--- src/rtl/mult_div_if.sv ---
// Request/response bundle between the multicycle control unit and the
// iterative multiply/divide unit.
interface mult_div_if #(
   parameter int WIDTH = 32
) ();
   logic             start;
   logic             op;
   logic [WIDTH-1:0] a;
   logic [WIDTH-1:0] b;
   logic             busy;
   logic             done;
   logic             div_zero;
   logic [WIDTH-1:0] hi;
   logic [WIDTH-1:0] lo;

   modport master (
      output start, op, a, b,
      input  busy, done, div_zero, hi, lo
   );

   modport slave (
      input  start, op, a, b,
      output busy, done, div_zero, hi, lo
   );
endinterface

--- src/rtl/mult_div_unit.sv ---
// Iterative signed multiply (radix-2 Booth) / divide (restoring on magnitudes)
// producing HI/LO, one bit per cycle over WIDTH cycles.
module mult_div_unit #(
   parameter int WIDTH = 32
) (
   input  logic       clk,
   input  logic       reset,
   mult_div_if.slave  md
);
   localparam int CW = $clog2(WIDTH + 1);

   typedef enum logic [2:0] {IDLE, MULT, DIV, FINISH, DZERO} state_e;

   state_e             state_q, state_d;
   logic [CW-1:0]      cnt_q, cnt_d;
   // Booth accumulator {upper W+1, multiplier W, guard}; the extra upper bit
   // keeps the running partial product exact when a is the most negative value.
   logic [2*WIDTH+1:0] acc_q, acc_d;
   logic [WIDTH:0]     mcand_q, mcand_d;
   logic [WIDTH-1:0]   rem_q, rem_d, quo_q, quo_d, dvs_q, dvs_d;
   logic               neg_quo_q, neg_quo_d, neg_rem_q, neg_rem_d;
   logic               busy_q, busy_d, done_q, done_d, div_zero_q, div_zero_d;
   logic [WIDTH-1:0]   hi_q, hi_d, lo_q, lo_d;

   logic [WIDTH:0]     booth_upper;
   logic [WIDTH:0]     shifted, trial;
   logic [WIDTH-1:0]   abs_a, abs_b;

   always_comb begin
      // NOTE: every _d and temporary gets a default first so no latch is inferred.
      state_d     = state_q;
      cnt_d       = cnt_q;
      acc_d       = acc_q;
      mcand_d     = mcand_q;
      rem_d       = rem_q;
      quo_d       = quo_q;
      dvs_d       = dvs_q;
      neg_quo_d   = neg_quo_q;
      neg_rem_d   = neg_rem_q;
      busy_d      = busy_q;
      done_d      = 1'b0;
      div_zero_d  = 1'b0;
      hi_d        = hi_q;
      lo_d        = lo_q;
      booth_upper = acc_q[2*WIDTH+1:WIDTH+1];
      shifted     = {rem_q, quo_q[WIDTH-1]};
      trial       = shifted - {1'b0, dvs_q};
      abs_a       = md.a[WIDTH-1] ? -md.a : md.a;
      abs_b       = md.b[WIDTH-1] ? -md.b : md.b;

      case (state_q)
         IDLE: begin
            if (md.start) begin
               if (!md.op) begin
                  state_d = MULT;
                  cnt_d   = '0;
                  busy_d  = 1'b1;
                  mcand_d = {md.a[WIDTH-1], md.a};
                  acc_d   = {{(WIDTH+1){1'b0}}, md.b, 1'b0};
               end else if (md.b == '0) begin
                  state_d = DZERO;
               end else begin
                  state_d   = DIV;
                  cnt_d     = '0;
                  busy_d    = 1'b1;
                  rem_d     = '0;
                  quo_d     = abs_a;
                  dvs_d     = abs_b;
                  neg_quo_d = md.a[WIDTH-1] ^ md.b[WIDTH-1];
                  neg_rem_d = md.a[WIDTH-1];
               end
            end
         end
         MULT: begin
            if (cnt_q == CW'(WIDTH)) begin
               state_d = FINISH;
               busy_d  = 1'b0;
               done_d  = 1'b1;
               hi_d    = acc_q[2*WIDTH:WIDTH+1];
               lo_d    = acc_q[WIDTH:1];
            end else begin
               case (acc_q[1:0])
                  2'b01:   booth_upper = booth_upper + mcand_q;
                  2'b10:   booth_upper = booth_upper - mcand_q;
                  default: booth_upper = acc_q[2*WIDTH+1:WIDTH+1];
               endcase
               acc_d = $signed({booth_upper, acc_q[WIDTH:0]}) >>> 1;
               cnt_d = cnt_q + CW'(1);
            end
         end
         DIV: begin
            if (cnt_q == CW'(WIDTH)) begin
               state_d = FINISH;
               busy_d  = 1'b0;
               done_d  = 1'b1;
               hi_d    = neg_rem_q ? -rem_q : rem_q;
               lo_d    = neg_quo_q ? -quo_q : quo_q;
            end else begin
               rem_d = trial[WIDTH] ? shifted[WIDTH-1:0] : trial[WIDTH-1:0];
               quo_d = {quo_q[WIDTH-2:0], ~trial[WIDTH]};
               cnt_d = cnt_q + CW'(1);
            end
         end
         FINISH: state_d = IDLE;
         DZERO: begin
            state_d    = IDLE;
            div_zero_d = 1'b1;
         end
         default: state_d = IDLE;
      endcase
   end

   always_ff @(posedge clk) begin
      if (reset) begin
         state_q    <= IDLE;
         cnt_q      <= '0;
         acc_q      <= '0;
         mcand_q    <= '0;
         rem_q      <= '0;
         quo_q      <= '0;
         dvs_q      <= '0;
         neg_quo_q  <= 1'b0;
         neg_rem_q  <= 1'b0;
         busy_q     <= 1'b0;
         done_q     <= 1'b0;
         div_zero_q <= 1'b0;
         hi_q       <= '0;
         lo_q       <= '0;
      end else begin
         // NOTE: non-blocking so every register samples the pre-edge values.
         state_q    <= state_d;
         cnt_q      <= cnt_d;
         acc_q      <= acc_d;
         mcand_q    <= mcand_d;
         rem_q      <= rem_d;
         quo_q      <= quo_d;
         dvs_q      <= dvs_d;
         neg_quo_q  <= neg_quo_d;
         neg_rem_q  <= neg_rem_d;
         busy_q     <= busy_d;
         done_q     <= done_d;
         div_zero_q <= div_zero_d;
         hi_q       <= hi_d;
         lo_q       <= lo_d;
      end
   end

   assign md.busy     = busy_q;
   assign md.done     = done_q;
   assign md.div_zero = div_zero_q;
   assign md.hi       = hi_q;
   assign md.lo       = lo_q;
endmodule

--- src/flat_wrapper.sv ---
// flat-port wrapper written by rule: the top's interface ports become plain ports
module mult_div_unit_flat 
#(
   parameter int WIDTH = 32
)
  (clk, reset, md_start, md_op, md_a, md_b, md_busy, md_done, md_div_zero, md_hi, md_lo);
  mult_div_if #(.WIDTH(WIDTH)) md_i ();
  input  logic clk;
  input  logic reset;
  input wire logic [$bits(md_i.start)-1:0] md_start;
  input wire logic [$bits(md_i.op)-1:0] md_op;
  input wire logic [$bits(md_i.a)-1:0] md_a;
  input wire logic [$bits(md_i.b)-1:0] md_b;
  output wire logic [$bits(md_i.busy)-1:0] md_busy;
  output wire logic [$bits(md_i.done)-1:0] md_done;
  output wire logic [$bits(md_i.div_zero)-1:0] md_div_zero;
  output wire logic [$bits(md_i.hi)-1:0] md_hi;
  output wire logic [$bits(md_i.lo)-1:0] md_lo;
  assign md_i.start = md_start;
  assign md_i.op = md_op;
  assign md_i.a = md_a;
  assign md_i.b = md_b;
  assign md_busy = md_i.busy;
  assign md_done = md_i.done;
  assign md_div_zero = md_i.div_zero;
  assign md_hi = md_i.hi;
  assign md_lo = md_i.lo;
  mult_div_unit #(.WIDTH(WIDTH)) u_core (.clk(clk), .reset(reset), .md(md_i));
endmodule
--- config.mk ---
export PLATFORM = asap7
export DESIGN_NAME = mult_div_unit_flat
export DESIGN_NICKNAME = d
export VERILOG_FILES = /design/src/rtl/mult_div_if.sv /design/src/rtl/mult_div_unit.sv /design/src/flat_wrapper.sv
export SDC_FILE = /design/constraint.sdc
export NUM_CORES = 1
export LEC_CHECK = 0
export ABC_AREA = 1
export BUFFER_PORTS_ARGS = -buffer_cell BUFx2_ASAP7_75t_R
export CAP_MARGIN = 10
export CORE_MARGIN = 1
export CORE_UTILIZATION = 45
export CORNER = TC
export DETAILED_ROUTE_END_ITERATION = 16
export GPL_ROUTABILITY_DRIVEN = 0
export SKIP_LAST_GASP = 1
export SYNTH_ARGS = -nofsm -noshare
export SYNTH_HDL_FRONTEND = slang
export SYNTH_SLANG_ARGS = --single-unit
--- constraint.sdc ---
# times in ps, capacitances in fF
create_clock -name clk -period 630 [get_ports clk]
set_input_delay 63 -clock clk [delete_from_list [all_inputs] [get_ports clk]]
set_output_delay 63 -clock clk [all_outputs]
set_load 1 [all_outputs]
Word-level counts from Yosys, hierarchy flattened:

Index checks and enable logic that the tools add are counted.

* memories: 0
* bits in registers: 272
* word-level logic and storage cells: 103
* output and inout port bits: 67
* bits of input ports: 68
* bits in latches: 0
* ROM bits: 0
* bits in writable memories: 0

* muxes and demuxes: 43
* add/subtract/negate cells: 8
* multipliers: 0
* shift-type cells: 0
* order comparisons: 0
* eq/ne operators: 17
* bitwise logic cells: 5
* divide/modulo/power cells: 0
* reduce and logical (&&, ||, !) cells: 16

Operator list (count)
* $mux W32: 17
* $pmux W32 S2: 4
* $mux W66: 3
* $pmux W66 S2: 1
* $neg A32 Y32: 4
* $pmux W33 S2: 1
* $add A33 B33 Y33: 1
* $sub A33 B32 Y33: 1
* $sub A33 B33 Y33: 1
* $logic_not A32 Y1: 1
* $mux W6: 4
* $reduce_and A4 Y1: 4
* $ne A2 B2 Y1 const B: 7
* $mux W3: 4
* $pmux W6 S2: 1
* $reduce_bool A2 Y1: 4
* $add A6 B1 Y6 const B: 1
* $eq A6 B6 Y1 const B: 1
* $mux W1: 6
* $ne A2 B1 Y1 const B: 3
* $pmux W3 S2: 1
* $reduce_and A3 Y1: 2
* $reduce_and A5 Y1: 1
* $not A1 Y1: 4
* 11 further kinds: 12

Longest topological paths before layout:

Gate-level depths: netlist of the first run.

* depth after elaboration: 6
* gate-level depth with buffers: 19
* gate-level depth less buffers: 18

Worst setup path after synthesis of the first run:

No wires, ideal clock.

* kind: register -> register
* start: register u_core.acc_q[0]
* end: register u_core.acc_q[52]
* path buffers: 2
* data arrival time: 467.7 ps
* stages on the path, launching flop included: 19
* required time: 609.4 ps
* library setup time: 20.6 ps
* setup slack: 141.7 ps
* period minus slack after synthesis: 488.3 ps
* path through: DFFHQNx1 -> INVx1 -> NOR2x1 -> BUFx6f -> BUFx6f -> NOR2x1 -> XOR2x2 -> INVx1 -> FAx1 -> AOI21x1 -> OAI21x1 -> OAI21x1 -> AOI21x1 -> OAI21x1 -> INVx1 -> OAI21x1 -> AND2x2 -> OR3x1 -> AOI21x1

* cells in the longest elaborated chain, start to end: 4

RTL lines
* start, declared: line mult_div_unit.sv:18 `logic [2*WIDTH+1:0] acc_q, acc_d;`
* start signal, assigned: line mult_div_unit.sv:117 `acc_q <= '0;`
* start signal, assigned: line mult_div_unit.sv:133 `acc_q <= acc_d;`
* $eq A2 B2 Y1 or $eq A2 B1 Y1 (tied branches): line mult_div_unit.sv:82 `case (acc_q[1:0])`
* $pmux W33 S2 (*): line mult_div_unit.sv:82
* $mux W66 (*): line mult_div_unit.sv:75 `if (cnt_q == CW'(WIDTH)) begin`
* $pmux W66 S2 (*): line mult_div_unit.sv:51 `case (state_q)`

Every way passes the cells marked *; elsewhere a longest branch is shown, timed or not. The select of a mux whose other input is x is not followed.
A chain may end at the register's enable or synchronous reset.

Worst setup path in the final report of the first run:

* start: register u_core.acc_q[0]
* end: register u_core.acc_q[63]

The elaborated chain is that of the path after synthesis.

==> impl_metrics.py, run 1 <==
metrics = {
    "clock_tree": {
        "post_cts_resize_count": 0,
        "insertion_delay_ps": 92,
        "numCtsBuffers": 18,
        "clk_pin_slew_ps": 16,
        "ctsHtreeMaxLevel": 1,
        "post_cts.repair.setup_buffers": 0,
        "cts.sink_count": 271,
        "clk_path_buf_depth": 3,
        "cts_tree": "built",
        "cts_root_buf": "BUFx8",
    },
    "drt": {
        "highest_layer": "M5",
        "route.m4.wl_um": 817,
        "ant_nets": 0,
        "wl_m3_mm": 4.27,
        "m2_length_mm": 3.76,
        "wire_per_inst_um": 2.64,
        "dr.pass1.iters": 5,
        "drt-total-wl_mm": 9.02,
        "routed_via_density": 7.73,
        "detailedRoute.firstIterationViolations": 384,
        "via_count": 26400,
        "drc": 0,
    },
    "sta": {
        "rsz0062_at_grt": "false",
        "max-slew-margin-rel": 0.149,
        "worst_pin_slew_ps": 272,
        "finalHoldViolCount": 0,
        "skew_ps": 11.0,
        "slew_viol_final": 0,
        "setup_viol": 0,
        "tns_ps": 0,
        "period_needed_ps": 546,
        "fmax_mhz": 1830,
        "worst_slack_ps": 83.6,
        "post-route-period-util": 0.867,
    },
    "setup_path": {
        "r2r_slack_ps": 84,
        "worst-endpoint-required_ps": 711,
        "r2r-start": "u_core.acc_q[0]",
        "path_class": "reg2reg",
        "arrival_ps": 627,
        "cp-end-kind": "register",
        "reg2reg_to": "u_core.acc_q[63]",
        "cp_max_fo": 18,
        "rr_worst_depth": 17,
        "startpoint": "u_core.acc_q[0]",
        "cp-start-kind": "register",
    },
    "global_route": {
        "first_global_vias": 23900,
        "grtUsageTotal": 0.119,
        "grt_first_pass_wirelength_mm": 13.5,
        "gr-total-overflow": 0,
        "grt_max_degree": 90,
    },
    "pwr": {
        "p_total_mw": 3.57,
        "internal_power_mw": 1.81,
        "p_per_area_mw_per_mm2": 9750,
        "p_switching_mw": 1.76,
        "seqPwrFrac": 0.241,
        "peakVddDrop_mv": 4.63,
        "swShare": 0.493,
        "leakagePower_nw": 332,
        "clockPowerShare": 0.129,
        "combPwrFrac": 0.630,
    },
    "logic_synthesis": {
        "synthFlopType": "DFFHQNx1",
        "async_flop_share": 0,
        "ys_seq_area_frac": 0.227,
        "syn-cell-area_um2": 348,
        "synth_cells": 3106,
        "ys_ff_latch": 271,
        "ys_warn_count": 1,
        "synth.distinct_cells": 36,
        "avgSynthCellArea_um2": 0.112,
        "syn_nets": 3176,
    },
    "worst_hold_path": {
        "hold_path_class": "in2reg",
        "hold_depth": 2,
        "worstHoldStart": "md_a[4]",
        "hold_end": "u_core.mcand_q[4]",
    },
    "die": {
        "row_count": 102,
        "fp.dieArea_um2": 889,
        "start_util": 0.456,
        "core_area_um2": 764,
        "die_height_um": 29.8,
        "io_pins": 135,
        "die_x_um": 29.8,
    },
    "final_layout": {
        "drive_above_1_share": 0.263,
        "finalCoreUtilization": 0.479,
        "antenna_cells": 0,
        "syn2layout_area_growth_pct": 5.18,
        "num-nets-final": 3225,
    },
    "placement": {
        "dp_hpwl_mm": 7.19,
        "place_ws_ps": 95.8,
        "io_buffers": 134,
    },
    "run_status": {
        "status": "finished, final reports clean",
    },
    "run": {
        "max_cap_violations": 0,
    },
}
[through the flow]
| step | hold slack [ps] | cell area [um^2] | instances |
|---|---|---|---|
| after floorplan | 51.4 | 348 | 3106 |
| after global placement | 53.2 | 356 | 3367 |
| after detailed placement | 53.1 | 356 | 3367 |
| after CTS | 2.07 | 366 | 3423 |
| after global routing | 0.0486 | 366 | 3423 |
| final | 5.49 | 366 | 3423 |
[routing by layer]
layer | up-vias | GRT usage
M2 | 14600 | 0.300
M1 | 10300 | -
M5 | 0 | 0.0156
M6 | 0 | 0
M7 | - | 0
M4 | 116 | 0.0244
M3 | 1392 | 0.237
[synthesized netlist by cell type (4+ instances only)]
cell type    n  share of area
INVx1      439          0.055
AOI21x1    333           0.11
AO21x1     331          0.083
NAND2x1    276          0.069
DFFHQNx1   271           0.23
NOR2x1     256          0.064
OA21x2     200          0.059
OAI21x1    186          0.062
AND2x2     147          0.037
BUFx2      147          0.031
XOR2x2     121          0.056
AND3x1      93          0.023
XNOR2x2     54          0.025
NAND3x1     51          0.023
OA211x2     39          0.013
AO221x1     27          0.011
OR3x1       22         0.0055
NOR2x2      14         0.0059
NOR3x1      13         0.0060
AND4x1      12         0.0035
AOI221x1    12         0.0070
OR2x2       12         0.0030
NAND2x2      9         0.0038
BUFx6f       8         0.0033
INVx2        6         0.0010
AND5x1       5         0.0017
BUFx3        5         0.0013
OR4x1        4         0.0012
[placed cells by master, fill, tap and decap left out, types with 4 or more instances in the layout]
| cell | n |
|---|---|
| AOI21x1 | 333 |
| BUFx16f | 16 |
| DFFHQNx1 | 271 |
| AO221x1 | 27 |
| INVx3 | 5 |
| NOR2x2 | 14 |
| AND3x1 | 93 |
| AND5x1 | 5 |
| AND2x2 | 147 |
| BUFx6f | 7 |
| OR4x1 | 4 |
| XNOR2x2 | 54 |
| NAND3x1 | 51 |
| NOR3x1 | 13 |
| OAI21x1 | 186 |
| NAND2x1 | 276 |
| AND4x1 | 12 |
| XOR2x2 | 121 |
| OA211x2 | 39 |
| BUFx2 | 159 |
| BUFx3 | 23 |
| INVx1 | 434 |
| OR3x1 | 22 |
| AOI221x1 | 12 |
| NOR2x1 | 256 |
| OA21x2 | 200 |
| NAND2x2 | 9 |
| OR2x2 | 12 |
| INVx2 | 9 |
| AO21x1 | 331 |
[critical path: stages, from the launching register on]
cell	delay [ps]
DFFHQNx1	68
INVx1	22
NOR2x1	36
BUFx3	54
AOI21x1	39
NOR3x1	40
XOR2x2	48
NAND2x1	12
NAND2x1	30
NOR2x1	34
NAND2x1	30
NOR2x1	23
NAND2x1	16
NOR2x1	17
NOR2x1	17
AOI21x1	12
NAND2x1	20
AOI21x1	11
[logic make-up (layout without fill, tap and decap cells)]
| family | Yosys count | after routing | share of synthesized area |
|---|---|---|---|
| XOR/XNOR | 175 | 175 | 0.0806 |
| AND/OR/NAND/NOR | 916 | 916 | 0.249 |
| flip-flops | 271 | 271 | 0.227 |
| adder cells (fa/ha/maj) | 5 | 5 | 0.00230 |
| AO/OA/AOI/OAI | 1134 | 1134 | 0.349 |
| buffers and inverters | 605 | 666 | 0.0915 |
[timing repair]
| item | 4_1_cts | 5_1_grt |
|---|---|---|
| setup endpoints to repair | 0 | 0 |
| hold endpoints to repair | 24 | 0 |
| hold buffers | 24 | 0 |
[power groups by stage]
stage          combinational (mW)  sequential (mW)  clock (mW)
3_5_place_dp                 2.24            0.880           0
3_3_place_gp                 2.22            0.879           0
6_report                     2.25            0.862       0.460
4_1_cts                      2.24            0.861       0.463
2_1_floorplan                2.02            0.843           0
5_1_grt                      2.35            0.869       0.477
[registers in the layout, summed over array words and instances, names as in the netlist]
signal and cells:
u_core.state_q 3, u_core.md.busy 1, u_core.mcand_q 32, u_core.neg_quo_q 1, u_core.rem_q 32, u_core.neg_rem_q 1
u_core.dvs_q 32, u_core.md.lo 32, u_core.md.done 1, u_core.cnt_q 6, u_core.md.hi 32, u_core.quo_q 32
u_core.md.div_zero 1, u_core.acc_q 65
[final cells by class]
| class | count | area, um^2 |
|---|---|---|
| fillers | 4058 | 398 |
| multi-input cells | 2230 | 237 |
| flip-flops and latches | 271 | 79.0 |
| inverters | 445 | 19.7 |
| repair buffers | 189 | 14.8 |
| well taps | 256 | 7.46 |
| clock buffers | 25 | 7.32 |
| clock inverters | 7 | 0.671 |
[worst max path at each step]
stage          slack, ps  cells past startpoint                to
6_report              84                     17  u_core.acc_q[63]
5_1_grt               62                     17  u_core.acc_q[63]
3_5_place_dp          96                     18  u_core.acc_q[63]
3_3_place_gp         104                     16  u_core.acc_q[58]
2_1_floorplan        142                     18  u_core.acc_q[52]
4_1_cts               92                     17  u_core.acc_q[63]
Note: power is estimated with default switching activity, not from simulation.
==> run 2: changes to the inputs <==
CORE_MARGIN = 3   (was 1)
CTS_BUF_LIST = BUFx16f_ASAP7_75t_R   (was default)
==> impl_metrics.py, run 2 (synthesized netlist as in run 1, its figures left out) <==
metrics = {
    "global_route": {
        "gr-total-overflow": 0,
        "grt_first_pass_wirelength_mm": 13.8,
        "grt_max_degree": 71,
        "first_global_vias": 23300,
        "grtUsageTotal": 0.0945,
    },
    "die": {
        "core_area_um2": 764,
        "io_pins": 135,
        "fp.dieArea_mm2": 0.00114,
        "start_util": 0.456,
        "row_count": 102,
        "die_x_um": 33.8,
        "die_height_um": 33.8,
    },
    "clock_tree": {
        "clk_path_buf_depth": 3,
        "numCtsBuffers": 19,
        "clk_pin_slew_ps": 17,
        "post_cts_resize_count": 0,
        "cts_hold_buffers": 0,
        "cts.sink_count": 271,
        "ctsHtreeMaxLevel": 1,
        "cts_tree": "built",
        "insertion_delay_ps": 77,
        "post_cts.repair.setup_buffers": 0,
        "cts_root_buf": "BUFx16f",
    },
    "final_layout": {
        "largest_reg_flops": 65,
        "antenna_cells": 0,
        "num-fill-cells": 4035,
        "seqCellArea_um2": 79.0,
        "finalCoreUtilization": 0.477,
        "multi_input_area_um2": 237,
        "final_cell_mix": "INVx1 (434), AOI21x1 (333), AO21x1 (331)",
        "drive_above_1_share": 0.258,
        "top_register": "u_core.acc_q",
        "syn2layout_area_growth_pct": 4.71,
        "final_area_um2": 365,
        "num-nets-final": 3202,
        "layout_commonest_cell": "INVx1",
    },
    "sta": {
        "worst_pin_slew_ps": 225,
        "worst_slack_ps": 61.8,
        "slew_viol_final": 0,
        "post-route-period-util": 0.902,
        "rsz0062_at_grt": "false",
        "finalHoldViolCount": 0,
        "fmax_mhz": 1760,
        "tns_ps": 0,
        "setup_viol": 0,
        "max-slew-margin-rel": 0.298,
        "skew_ps": 9.51,
        "period_needed_ps": 568,
    },
    "placement": {
        "dp_hpwl_mm": 7.52,
        "place_area_um2": 356,
        "io_buffers": 134,
        "place_ws_ps": 75.8,
    },
    "run": {
        "max_cap_violations": 0,
    },
    "drt": {
        "dr.pass1.iters": 4,
        "drt-total-wl_mm": 9.40,
        "ant_nets": 0,
        "routed_via_density": 7.83,
        "via_count": 26600,
        "detailedRoute.firstIterationViolations": 432,
        "wire_per_inst_um": 2.76,
        "drc": 0,
    },
    "run_status": {
        "status": "finished, final reports clean",
    },
    "setup_path": {
        "rr_worst_depth": 17,
        "reg2reg_to": "u_core.acc_q[63]",
        "startpoint": "u_core.acc_q[0]",
        "cp_max_fo": 14,
        "r2r-start": "u_core.acc_q[0]",
        "r2r_slack_ps": 62,
        "cp-start-kind": "register",
        "endpoint": "u_core.acc_q[63]",
        "cp-end-kind": "register",
        "arrival_ps": 633,
        "path_class": "reg2reg",
        "worst-endpoint-required_ps": 695,
    },
    "pwr": {
        "leakagePower_nw": 331,
        "p_total_mw": 3.58,
        "p_per_area_mw_per_mm2": 9810,
        "peakVddDrop_mv": 5.59,
    },
    "worst_hold_path": {
        "hold_path_class": "in2reg",
    },
}
[run 2: how the worst min path moves through the flow]
stage / cells past startpoint / end / slack [ps] / startpoint
after global placement: 1 / u_core.cnt_q[5] / 53 / u_core.cnt_q[5]
after detailed placement: 1 / u_core.cnt_q[5] / 53 / u_core.cnt_q[5]
after CTS: 2 / u_core.mcand_q[16] / 2 / md_a[16]
after global routing: 2 / u_core.mcand_q[4] / 7 / md_a[4]
final: 2 / u_core.mcand_q[4] / 12 / md_a[4]
after floorplan: 1 / u_core.cnt_q[5] / 51 / u_core.cnt_q[5]
[run 2: report_power, final]
part	switching (mW)	internal (mW)	leakage (nW)
Clock	0.214	0.250	12.5
Combinational	1.42	0.830	258
Sequential	0.141	0.724	60.2
[run 2: routing by layer]
metal  vias to the layer above  track usage  wire (um)
M4                         123       0.0278        996
M2                       14800        0.236       3910
M5                           2       0.0125        191
M1                       10300            -          -
M3                        1482        0.181       4300
M7                           -            0          0
M6                           0            0          0
[run 2: cell type report]
type	count	area share
multi-input combinational	2230	0.651
tap	256	0.0205
inverter	445	0.0539
sequential	271	0.217
timing repair buffer	165	0.0358
clock buffer	22	0.0194
clock inverter	12	0.00292
[run 2: stage by stage]
| step | hold slack (ps) | cells |
|---|---|---|
| floorplan | 51.4 | 3106 |
| global placement | 53.4 | 3367 |
| detailed placement | 53.3 | 3367 |
| CTS | 2.12 | 3401 |
| global route | 6.57 | 3401 |
| finish | 11.7 | 3401 |
[run 2: worst max-delay path, cell delays in order (launching register included)]
cell	delay, ps
DFFHQNx1	68
INVx1	22
NOR2x1	64
BUFx3	59
AOI21x1	33
NOR3x1	39
XOR2x2	49
NAND2x1	11
NAND2x1	27
NOR2x1	34
NAND2x1	30
NOR2x1	23
NAND2x1	16
NOR2x1	17
NOR2x1	17
AOI21x1	12
NAND2x1	19
AOI21x1	11
==> run 3: changes to the inputs <==
==> constraint.sdc (replaced) <==
# times in ps, capacitances in fF
create_clock -name clk -period 630 [get_ports clk]
set_input_delay 157.5 -clock clk [delete_from_list [all_inputs] [get_ports clk]]
set_output_delay 157.5 -clock clk [all_outputs]
set_load 1 [all_outputs]
==> impl_metrics.py, run 3 (synthesized netlist as in run 1, its figures left out) <==
metrics = {
    "sta": {
        "worst_slack_ps": 83.3,
        "rsz0062_at_grt": "false",
        "tns_ps": 0,
        "setup_viol": 0,
        "post-route-period-util": 0.868,
        "period_needed_ps": 547,
        "fmax_mhz": 1830,
        "finalHoldViolCount": 0,
        "worst_pin_slew_ps": 361,
        "slew_viol_final": 51,
        "max-slew-margin-rel": -0.129,
        "skew_ps": 8.83,
    },
    "global_route": {
        "gr-total-overflow": 0,
        "grt_max_degree": 108,
        "first_global_vias": 23500,
        "grtUsageTotal": 0.0958,
        "grt_first_pass_wirelength_mm": 14.0,
    },
    "clock_tree": {
        "insertion_delay_ps": 77,
        "cts.sink_count": 271,
        "post_cts_resize_count": 0,
        "ctsHtreeMaxLevel": 1,
        "post_cts.repair.setup_buffers": 0,
        "cts_hold_buffers": 0,
        "clk_pin_slew_ps": 20,
        "numCtsBuffers": 18,
        "cts_root_buf": "BUFx16f",
        "cts_tree": "built",
        "clk_path_buf_depth": 3,
    },
    "setup_path": {
        "arrival_ps": 606,
        "rr_worst_depth": 17,
        "r2r-start": "u_core.acc_q[0]",
        "path_class": "reg2reg",
        "worst-endpoint-required_ps": 690,
        "reg2reg_to": "u_core.acc_q[52]",
        "cp-end-kind": "register",
        "r2r_slack_ps": 83,
        "cp_max_fo": 10,
        "cp-start-kind": "register",
    },
    "final_layout": {
        "layout_commonest_cell": "INVx1",
        "antenna_cells": 0,
        "drive_above_1_share": 0.259,
        "final_cell_mix": "INVx1 (435), AOI21x1 (333), AO21x1 (331)",
        "syn2layout_area_growth_pct": 4.80,
        "largest_reg_flops": 65,
        "num-nets-final": 3206,
        "top_register": "u_core.acc_q",
    },
    "die": {
        "die_x_um": 33.8,
        "die_height_um": 33.8,
        "io_pins": 135,
        "fp.dieArea_mm2": 0.00114,
        "row_count": 102,
        "core_area_um2": 764,
        "start_util": 0.456,
    },
    "run_status": {
        "status": "finished with violations",
        "violations": "slew limit",
    },
    "run": {
        "max_cap_violations": 0,
    },
    "pwr": {
        "p_total_mw": 3.54,
        "p_per_area_mw_per_mm2": 9710,
        "peakVddDrop_mv": 4.55,
        "leakagePower_nw": 330,
    },
    "worst_hold_path": {
        "hold_path_class": "reg2reg",
        "hold_end": "u_core.cnt_q[5]",
        "worstHoldStart": "u_core.cnt_q[5]",
        "hold_depth": 1,
    },
    "drt": {
        "dr.pass1.iters": 4,
        "via_count": 26500,
        "ant_nets": 0,
        "wire_per_inst_um": 2.78,
        "routed_via_density": 7.78,
        "drc": 0,
        "drt-total-wl_mm": 9.46,
        "detailedRoute.firstIterationViolations": 486,
    },
    "placement": {
        "io_buffers": 134,
        "place_ws_ps": 45.7,
        "dp_hpwl_mm": 7.59,
    },
}
run 3: changes by cell type in the layout (fill, tap and decap cells not counted), moves of 2 or more:
cell / before / now
CKINVDCx5p33: 0 / 2
BUFx3: 22 / 28
INVx6: 2 / 0
BUFx16f: 22 / 19
INVx8: 2 / 0
run 3: area by class of cell:
type | instances | area (um^2)
clock buffer | 19 | 6.09
sequential | 271 | 79.0
timing repair buffer | 170 | 13.4
inverter | 445 | 19.7
tap | 256 | 7.46
multi-input combinational | 2230 | 237
clock inverter | 13 | 1.94
fill | 4113 | 399
run 3: through the flow:
step	std cells	util	cell area [um^2]	hold slack (ps)
global placement	3372	0.467	357	53.1
floorplan	3106	-	348	51.4
global route	3404	0.477	365	57.3
detailed placement	3372	0.467	357	53.3
CTS	3404	0.477	365	54.4
finish	3404	0.477	365	54.5
run 3: worst max path at each step:
stage / from / end / slack (ps) / cells past startpoint
after floorplan: md_b[3] / u_core.quo_q[10] / 99 / 12
after global placement: md_b[3] / u_core.quo_q[15] / 54 / 13
after detailed placement: md_b[3] / u_core.quo_q[16] / 46 / 13
after CTS: u_core.acc_q[0] / u_core.acc_q[63] / 87 / 17
after global routing: u_core.acc_q[0] / u_core.acc_q[52] / 64 / 17
final: u_core.acc_q[0] / u_core.acc_q[52] / 83 / 17
run 3: metal layers:
| layer | vias to the layer above | GRT usage | routed length [um] |
|---|---|---|---|
| M3 | 1432 | 0.187 | 4350 |
| M6 | 0 | 0 | 0 |
| M1 | 10300 | - | - |
| M4 | 110 | 0.0263 | 957 |
| M5 | 0 | 0.0113 | 207 |
| M2 | 14700 | 0.238 | 3950 |
| M7 | - | 0 | 0 |
run 3: worst max-delay path: stages (launching register included):
cell and delay, ps:
DFFHQNx1 72, INVx1 22, NOR2x1 56, BUFx3 46, NOR2x1 14, XOR2x2 40
INVx1 12, FAx1 31, AOI21x1 24, OAI21x1 22, OAI21x1 21, AOI21x1 30
OAI21x1 21, INVx1 19, OAI21x1 21, AND2x2 26, OR3x1 30, AOI21x1 14
run 3: where the power goes:
group	internal, mW	switching (mW)
Sequential	0.724	0.141
Clock	0.218	0.211
Combinational	0.839	1.41
